## src/rtl/pipe_adder.sv

```systemverilog
// pipe_adder: handshaked, segment-pipelined ripple-carry adder/subtractor.
// WIDTH bits are split into STAGES = WIDTH/SEG segments, one register stage each.
// Optional scan threading of valid/carry flops when PIPE_ADDER_SCAN_EN is defined.
module pipe_adder #(
    parameter int unsigned WIDTH = 16,
    parameter int unsigned SEG   = 4
) (
    input  logic             clk,
    input  logic             rst,
    input  logic             in_valid,
    output logic             in_ready,
    input  logic [WIDTH-1:0] a,
    input  logic [WIDTH-1:0] b,
    input  logic             cin,
    input  logic             sub,
    output logic             out_valid,
    input  logic             out_ready,
    output logic [WIDTH-1:0] sum,
    output logic             cout,
    output logic             ovf
`ifdef PIPE_ADDER_SCAN_EN
    ,
    input  logic             test_si,
    input  logic             test_se,
    output logic             test_so
`endif
);

    localparam int unsigned STAGES = WIDTH / SEG;
    localparam int unsigned CTL_W  = 2 * STAGES;

    logic              advance;
    logic [STAGES-1:0] v_d;
    logic [STAGES-1:0] c_d;
    logic [STAGES-1:0] v_q;
    logic [STAGES-1:0] c_q;
    logic [CTL_W-1:0]  ctl_q;
    logic [CTL_W-1:0]  ctl_d;
    logic              ovf_d;
    logic              ovf_q;

    // x carries finished sum segments (low) and not-yet-added A segments (high);
    // y carries the not-yet-added B' segments, cleared once consumed.
    logic [WIDTH-1:0]  x_d [STAGES];
    logic [WIDTH-1:0]  y_d [STAGES];
    logic [WIDTH-1:0]  x_q [STAGES];
    logic [WIDTH-1:0]  y_q [STAGES];

    // Control flops: valid bits low, segment carries high (top carry is cout).
    assign v_q = ctl_q[STAGES-1:0];
    assign c_q = ctl_q[CTL_W-1:STAGES];

    assign advance   = !out_valid || out_ready;
    assign in_ready  = advance;
    assign out_valid = v_q[STAGES-1];
    assign sum       = x_q[STAGES-1];
    assign cout      = c_q[STAGES-1];
    assign ovf       = ovf_q;

    // Per-segment adders; stage 0 applies the subtract inversion.
    for (genvar k = 0; k < STAGES; k++) begin : g_stage
        localparam logic [WIDTH-1:0] SEG_MASK = WIDTH'({SEG{1'b1}}) << (k * SEG);

        logic [WIDTH-1:0] xi;
        logic [WIDTH-1:0] yi;
        logic             ci;
        logic             vi;
        logic [SEG:0]     seg_sum;

        if (k == 0) begin : g_first
            assign xi = a;
            assign yi = b ^ {WIDTH{sub}};
            assign ci = cin ^ sub;
            assign vi = in_valid;
        end else begin : g_next
            assign xi = x_q[k-1];
            assign yi = y_q[k-1];
            assign ci = c_q[k-1];
            assign vi = v_q[k-1];
        end

        assign seg_sum = (SEG+1)'(xi[k*SEG +: SEG]) + (SEG+1)'(yi[k*SEG +: SEG])
                       + (SEG+1)'(ci);
        assign x_d[k]  = (xi & ~SEG_MASK) | (WIDTH'(seg_sum[SEG-1:0]) << (k * SEG));
        assign y_d[k]  = yi & ~SEG_MASK;
        assign c_d[k]  = seg_sum[SEG];
        assign v_d[k]  = vi;

        if (k == STAGES - 1) begin : g_last
            // Signed overflow: like-signed operands giving an opposite-signed sum.
            assign ovf_d = (xi[WIDTH-1] == yi[WIDTH-1]) && (seg_sum[SEG-1] != xi[WIDTH-1]);
        end
    end

    // Next value of valid/carry flops: functional shift or scan shift.
    always_comb begin
        ctl_d = ctl_q;
        if (advance) begin
            ctl_d = {c_d, v_d};
        end
`ifdef PIPE_ADDER_SCAN_EN
        if (test_se) begin
            ctl_d[0] = test_si;
            for (int unsigned i = 1; i < CTL_W - 1; i++) begin
                ctl_d[i] = ctl_q[i-1];
            end
            ctl_d[CTL_W-1] = ctl_q[CTL_W-1];
        end
`endif
    end

`ifdef PIPE_ADDER_SCAN_EN
    assign test_so = ctl_q[CTL_W-2];
`endif

    // Valid and carry registers.
    always_ff @(posedge clk or negedge rst) begin
        if (!rst) begin
            ctl_q <= '0;
        end else begin
            ctl_q <= ctl_d;
        end
    end

    // Operand skew, sum de-skew and overflow registers; hold on stall.
    always_ff @(posedge clk or negedge rst) begin
        if (!rst) begin
            for (int k = 0; k < STAGES; k++) begin
                x_q[k] <= '0;
                y_q[k] <= '0;
            end
            ovf_q <= 1'b0;
        end else if (advance) begin
            for (int k = 0; k < STAGES; k++) begin
                x_q[k] <= x_d[k];
                y_q[k] <= y_d[k];
            end
            ovf_q <= ovf_d;
        end
    end

endmodule

```

## config.mk

```make
export PLATFORM = ihp-sg13g2
export DESIGN_NAME = pipe_adder
export DESIGN_NICKNAME = d
export VERILOG_FILES = /design/src/rtl/pipe_adder.sv
export SDC_FILE = /design/constraint.sdc
export NUM_CORES = 1
export LEC_CHECK = 0
export ABC_CLOCK_PERIOD_IN_PS = 1140
export BUFFER_PORTS_ARGS = -buffer_cell sg13g2_buf_2
export CAP_MARGIN = 0
export CORE_UTILIZATION = 52
export DETAILED_ROUTE_END_ITERATION = 8
export PLACE_DENSITY_LB_ADDON = 0.25
export SYNTH_ARGS = -nofsm -noshare
export SYNTH_HDL_FRONTEND = slang
export SYNTH_SLANG_ARGS = --single-unit
```

## constraint.sdc

```tcl
create_clock -name clk -period 1.14 [get_ports clk]
set_clock_uncertainty 0.2 [all_clocks]
set_input_delay 0.114 -clock clk [delete_from_list [all_inputs] [get_ports clk]]
set_output_delay 0.114 -clock clk [all_outputs]
set_load 0.05 [all_outputs]
```

After elaboration in Yosys (flattened, before gate mapping)
Cells that the tools add are included.

Add/sub/neg operators: 8. Eq/ne operators: 2. Bitwise operators: 6. Reduce and logical (&&, ||, !) cells: 3.

Operator list (count): adder 4 x 4 -> 5 bit (4); adder 5 x 1 -> 5 bit (4); bitwise OR 12 x 16 -> 16 bit (1); bitwise OR 16 x 12 -> 16 bit (1); bitwise OR 16 x 4 -> 16 bit (1); bitwise OR 16 x 8 -> 16 bit (1); bitwise XOR 16 bit (1); equality test 1 bit (1); logical AND 1 bit (1); logical NOT 1 bit (1); logical OR 1 bit (1); inequality test 1 bit (1); bitwise XOR 1 bit (1).

Register bits: 97. Bits of input ports: 38. Output and inout bits: 20.

Depth between registers and ports, before layout
Gate-level depths: netlist of run 1.

Word-level depth: 4. Depth in mapped cells: 6. Depth with buffers taken out: 6.

Worst setup path before layout of run 1
Ideal clock, no wire load.

Path kind: reg-to-reg. From: register ctl_q[3]. To: register x_q, in the netlist g_stage[2].xi[12]. Library setup time: 0.122 ns. Arrival: 1.017 ns. Required time: 0.818 ns. Slack: -0.199 ns. Stages on the path, launching flop included: 5. Cells stage by stage: dfrbpq_1 nor2b_1 buf_1 buf_1 mux2_1.

Word-level cells in the longest chain between the ends: 2.

RTL lines: start: declaration (RTL line 37) `logic [CTL_W-1:0] ctl_q;`; start signal: assignment (RTL line 121) `ctl_q <= ctl_d;`; logical NOT 1 bit (RTL line 53) `assign advance = !out_valid || out_ready;`; logical OR 1 bit (RTL line 53); end signal: indexed assignment (RTL line 135) `x_q[k] <= x_d[k];`; end: declaration (RTL line 46) `logic [WIDTH-1:0] x_q [STAGES];`.

Every way passes these cells. A chain may end at the register's enable or synchronous reset.

Final worst setup path of run 1
From: register ctl_q[4]. To: register ctl_q[5].

Word-level cells in the longest chain between the ends: 1.

RTL lines: adder 5 x 1 -> 5 bit (RTL line 83) `+ (SEG+1)'(ci);`.

Every way passes these cells.

==> flow_summary.ini, run 1 <==
[run_status]
outcome = finished with violations
violations = negative hold slack, max-fanout violations, negative setup slack

[finish]
final_nets = 600
syn_to_final_growth_pct = 33.6
multiInputGateArea_um2 = 3160
register_area_um2 = 4760
final_layout_size_suffix_gt1_share_pct = 23.7
final_core_util_pct = 71.7
finalNonFillerCells = 575
fillers = 610
diodes = 0

[logic_synthesis]
synth-seq-cells = 97
synth_seq_area_share_pct = 59.4
yosys-top-cells-area = dfrbpq_1 59%, mux2_1 14%, xnor2_1 5.6%
syn_nets = 415
netlist_instances = 377
avgSynthCellArea_um2 = 21.2
ys_warn_count = 1
ys_types = 22
syn_area_um2 = 8010
synth_area_leader_cell = dfrbpq_1
yosysTopAreaCellShare_pct = 59.4

[die]
die_h_um = 159
core_region_area_um2 = 14900
n_tap_cell = 0
rows = 32
initial_core_util_pct = 53.6
die-area_um2 = 25300
die_w_um = 159
num_io_pins = 58

[worst_setup_path]
worstPathArrival_ps = 1210
crit_type = reg2reg
path_common_cell = o21ai_1
worst-path-buf-inv = 0
r2r_cells = 6
critPathMaxStageDelay_ps = 200
critPathCaptureType = flop
crit_fanout = 3
worstReg2RegEnd = ctl_q[5]
critPathSlowestCell = dfrbpq_2
rr_startpoint = ctl_q[4]
start_kind = flop
crit_path_cell_trace = o21ai_1 > a21oi_2 > o21ai_1 > o21ai_1 > o21ai_1 > o21ai_1
cp_top_family = compound AO/OA/AOI/OAI gates
critPathRequiredTime_ps = 1160
reg2reg_slack_ps = -50

[timing]
max_freq_mhz = 837
grt_setup_unrepaired = true
drv_fanout = 1
relSlewSlack_pct = 91.0
final.setup.worst_slack_ps = -54.5
finalSetupViolations = 8
hold_violations = 4
worstMarginPinSlew_ps = 226
drv_slew = 0
fin_crit_sh_pct = 105
timing.hold.ws_ps = -58.0
fin_crit_ps = 1190

[clocking]
root_buffer = buf_4
clock_sinks = 97
cts_buffer_depth = 2
clkLatencyLatePin_ps = 340
clkTransAtPathRegs_ps = 40
cts_tree = done
postCtsHoldBufs = 35
cts_buffers = 17
htree_num_levels = 4

[global_route]
grt_pass1_wl_um = 21700
antenna_found_initial = 0
grt_max_degree = 17
grt_usage_pct = 7.33
grt_overflow = 0
grt_pass1_vias = 3504

[placed_design]
gp_congestion = 0.521
post-dp-hpwl_um = 9700
port_buffers = 57
place_inst = 496

[route]
drt.antenna.violating_nets = 0
vias = 3256
wl_um = 13500
wl_per_cell_um = 23.4
drc = 0
via_per_inst = 5.66
drt_iter0_drc = 191
dr.pass1.iters = 4

[worst_hold_path]
hold_end = g_stage[1].xi[2]
hold_class = in2reg
worstHoldStart = out_ready
holdPathStages = 5

[pwr]
power.density_nw_per_um2 = 1260
max-vdd-ir-drop_v = 0.0234
leakagePower_uw = 0.364

[flow_run]
max_cap_violations = 0
cell usage in the layout (no fill, tap or decap), types with 3 or more instances in the layout:
cell type | netlist | layout
dfrbpq_2 | 0 | 7
nand2b_1 | 7 | 7
nand2_2 | 0 | 4
a21oi_2 | 2 | 4
dfrbpq_1 | 97 | 90
a21o_1 | 6 | 6
o21ai_1 | 46 | 46
and3_1 | 3 | 3
or2_1 | 4 | 4
buf_8 | 0 | 36
buf_2 | 1 | 71
buf_1 | 15 | 51
mux2_1 | 62 | 62
inv_1 | 7 | 21
a21oi_1 | 10 | 8
dlygate4sd3_1 | 0 | 35
xor2_1 | 9 | 9
nor3_2 | 0 | 4
nand2_1 | 34 | 30
nor3_1 | 9 | 5
nor2_1 | 15 | 13
buf_16 | 0 | 4
xnor2_1 | 31 | 31
and2_1 | 7 | 7
a22oi_1 | 4 | 4
a221oi_1 | 3 | 3
sequential cells by signal (all words and copies together) (netlist names):
| name | flops |
|---|---|
| sum | 16 |
| ovf | 1 |
| g_stage.xi | 48 |
| ctl_q | 8 |
| g_stage.yi | 24 |
worst max-delay path by stage:
stage / end / from / cells past startpoint / slack [ps]
floorplan: ovf / ctl_q[6] / 6 / -30
global placement: ctl_q[5] / ctl_q[4] / 6 / -70
detailed placement: g_stage[2].xi[11] / ctl_q[3] / 6 / -250
CTS: in_ready / ctl_q[3] / 4 / -60
global route: g_stage[3].xi[11] / ctl_q[5] / 6 / -160
finish: ctl_q[5] / ctl_q[4] / 6 / -50
Yosys cell counts:
cell type and n:
dfrbpq_1 97, mux2_1 62, o21ai_1 46, nand2_1 34, xnor2_1 31, buf_1 15, nor2_1 15, a21oi_1 10
nor3_1 9, xor2_1 9, and2_1 7, inv_1 7, nand2b_1 7, a21o_1 6, a22oi_1 4, or2_1 4
a221oi_1 3, and3_1 3, nor2b_1 3, a21oi_2 2, nand3b_1 2, buf_2 1
timing repair:
item,in CTS,in global routing
endpoints found under the setup margin,34,68
gates resized for setup,17,33
pin swaps,14,13
hold endpoints to repair,46,4
setup buffers,11,7
tightest hold or removal path: cells and delay by family:
family,cells,cell delay [ps]
compound gates,1,70
buf+inv,3,220
simple gates,1,40
per-layer routing:
metal / global-route usage, % / routed length, um / up-vias
Metal1: - / - / 1764
Metal2: 19.0 / 7710 / 1454
Metal3: 11.3 / 5600 / 38
Metal4: 0 / 164 / 0
Metal5: 0 / 0 / -
metrics by stage:
| step | power (uW) | setup slack, ps | TNS [ps] | cell area (um^2) |
|---|---|---|---|---|
| 6_report | 13500 | -54.5 | -319 | 10700 |
| 3_5_place_dp | 11100 | -251 | -5080 | 9230 |
| 3_3_place_gp | 10900 | -66.9 | -330 | 9230 |
| 5_1_grt | 14100 | -159 | -1350 | 10700 |
| 4_1_cts | 13300 | -63.8 | -365 | 10500 |
| 2_1_floorplan | 9770 | -31.0 | -48.3 | 8040 |
cell type report:
type / count / share of cell area, %
Multi-Input combinational cell: 257 / 29.6
Timing Repair Buffer: 182 / 21.1
Sequential cell: 97 / 44.5
Inverter: 7 / 0.407
Clock buffer: 17 / 3.66
Clock inverter: 15 / 0.763
logic make-up (layout without fill, tap and decap cells):
group                     Yosys count  count (layout)  share of synthesized area (%)
muxes                              62              62                           14.1
DFF                                97              97                           59.4
and+or+nand+nor                    84              84                           8.64
xor gates and xnor gates           40              40                           7.25
AOI/OAI and AO/OA                  71              71                           8.75
buffers and inverters              23             221                           1.95
power by group:
part           internal, uW  total (uW)  switching (uW)
clock network          1100        1940             838
logic                  2300        4300            2000
registers              6640        7220             581
Power figures use the tool's default switching activity.
==> run 2: changes to the inputs <==
--- a/config.mk
+++ b/config.mk
@@ -5,10 +5,10 @@
 export SDC_FILE = /design/constraint.sdc
 export NUM_CORES = 1
 export LEC_CHECK = 0
-export ABC_CLOCK_PERIOD_IN_PS = 1140
+export ABC_CLOCK_PERIOD_IN_PS = 1400
 export BUFFER_PORTS_ARGS = -buffer_cell sg13g2_buf_2
 export CAP_MARGIN = 0
-export CORE_UTILIZATION = 52
+export CORE_UTILIZATION = 62
 export DETAILED_ROUTE_END_ITERATION = 8
 export PLACE_DENSITY_LB_ADDON = 0.25
 export SYNTH_ARGS = -nofsm -noshare
==> constraint.sdc (replaced) <==
create_clock -name clk -period 1.4 [get_ports clk]
set_clock_uncertainty 0.2 [all_clocks]
set_input_delay 0.14 -clock clk [delete_from_list [all_inputs] [get_ports clk]]
set_output_delay 0.14 -clock clk [all_outputs]
set_load 0.05 [all_outputs]
==> run 2 against run 1 <==
The run ends with max-fanout violations unresolved. Via count grew 0.18%. Cell count shrank 5.7%. Clock-buffer cell count is the same. Critical path depth grew 1. Register-to-register slack gained 120 ps. Critical path type is now in2reg. Critical endpoint is now g_stage[1].xi[0].
==> flow_summary.ini, run 2 (synthesized netlist as in run 1, its figures left out) <==
[worst_setup_path]
critPathRequiredTime_ps = 1410
cp-startpoint = cin
r2r_cells = 7
start_kind = primary input
rr_startpoint = g_stage[1].yi[4]
worstReg2RegEnd = ctl_q[5]
crit_fanout = 7
worstPathArrival_ps = 1360
reg2reg_slack_ps = 70
crit_type = in2reg
critPathCaptureType = flop

[clocking]
root_buffer = buf_4
cts_tree = done
clkTransAtPathRegs_ps = 40
cts_buffers = 17
clkLatencyLatePin_ps = 330
cts_buffer_depth = 2
clock_sinks = 97
htree_num_levels = 4

[run_status]
violations = max-fanout violations
outcome = finished with violations

[route]
wl_um = 13500
drt.antenna.violating_nets = 0
drt_iter0_drc = 215
wl_per_cell_um = 25.0
vias = 3262
drc = 0
dr.pass1.iters = 4
via_per_inst = 6.02

[finish]
final_core_util_pct = 80.1
diodes = 0
layout_commonest_cell = dfrbpq_1
fillers = 454
syn_to_final_growth_pct = 24.2
final_layout_size_suffix_gt1_share_pct = 17.7
largest_register_ffs = 48
finalNonFillerCells = 542
final_cell_mix = 95 x dfrbpq_1, 66 x buf_2, 62 x mux2_1
final_nets = 567

[timing]
fin_crit_sh_pct = 96.6
worstMarginPinSlew_ps = 293
drv_fanout = 1
fin_crit_ps = 1350
hold_violations = 0
max_freq_mhz = 739
drv_slew = 0
finalSetupViolations = 0
final.setup.worst_slack_ps = 47.0
relSlewSlack_pct = 88.3
grt_setup_unrepaired = true
timing.hold.ws_ps = 22.7

[global_route]
grt.busiest_layer = Metal2
grt_overflow = 0
grt_pass1_wl_um = 21800
grtUsagemetal4_pct = 0.167
antenna_found_initial = 0
gr-usage-metal2_pct = 23.8
grt_usage_pct = 8.72
use_metal3_pct = 12.2
grt_pass1_vias = 3267
grt_max_degree = 17

[worst_hold_path]
holdPathStages = 5
hold_class = in2reg
hold_end = g_stage[1].xi[2]
worstHoldStart = b[2]

[placed_design]
post-dp-hpwl_um = 9780
dp_slack_ps = 44.4
place_inst = 470
port_buffers = 57
gp_congestion = 0.542

[die]
rows = 29
die_h_um = 149
num_io_pins = 58
core_region_area_um2 = 12400
die-area_um2 = 22100
die_w_um = 149
n_tap_cell = 0
initial_core_util_pct = 64.5

[pwr]
max-vdd-ir-drop_v = 0.0110
power_uw = 10500
power.density_nw_per_um2 = 1060
leakagePower_uw = 0.238

[flow_run]
max_cap_violations = 0
## run 2: cell count changes in the layout (fill, tap and decap cells not counted), sizes merged
| cell | change |
|---|---|
| buf | -32 |
| dlygate4sd3 | -1 |
## run 2: how the worst max path moves through the flow
stage / endpoint / slack, ps
after floorplan: g_stage[2].xi[14] / 60
after detailed placement: g_stage[2].xi[7] / 40
after global routing: ovf / -10
final: g_stage[1].xi[0] / 50
after global placement: ctl_q[5] / 160
after CTS: g_stage[2].xi[7] / 20
## run 2: timing repair
item / 4_1_cts / 5_1_grt
hold buffers: 34 / 0
setup buffers: 0 / 6
resized for setup: 0 / 7
endpoints found under the hold margin: 39 / 0
setup endpoints to repair: 0 / 7
## run 2: stage by stage
stage	setup TNS, ps	area, um^2
2_1_floorplan	0	8010
3_3_place_gp	0	8840
3_5_place_dp	0	8840
4_1_cts	0	9870
5_1_grt	-31.4	9940
6_report	0	9940
## run 2: area by class of cell
| type | count | area [um^2] | area share (%) |
|---|---|---|---|
| clock inverters | 15 | 81.6 | 0.821 |
| clock buffers | 17 | 392 | 3.94 |
| flip-flops and latches | 97 | 4760 | 47.8 |
| multi-input cells | 257 | 3120 | 31.4 |
| repair buffers | 149 | 1550 | 15.6 |
| inverters | 7 | 38.1 | 0.383 |
## run 2: critical path: stages
cell,delay [ps]
dlygate4sd3_1,370
buf_2,110
nor2b_2,100
nand2b_1,90
xnor2_1,100
dlygate4sd3_1,380
o21ai_1,70
## run 2: power by group
part,internal (uW),switching (uW),total [uW]
logic,1470,1520,2990
registers,5400,529,5920
clock network,894,684,1580
## run 2: per-layer routing
metal / part of all wire, % / wire, um
Metal5: 0 / 0
Metal4: 2.6 / 354
Metal3: 40 / 5410
Metal2: 57 / 7780
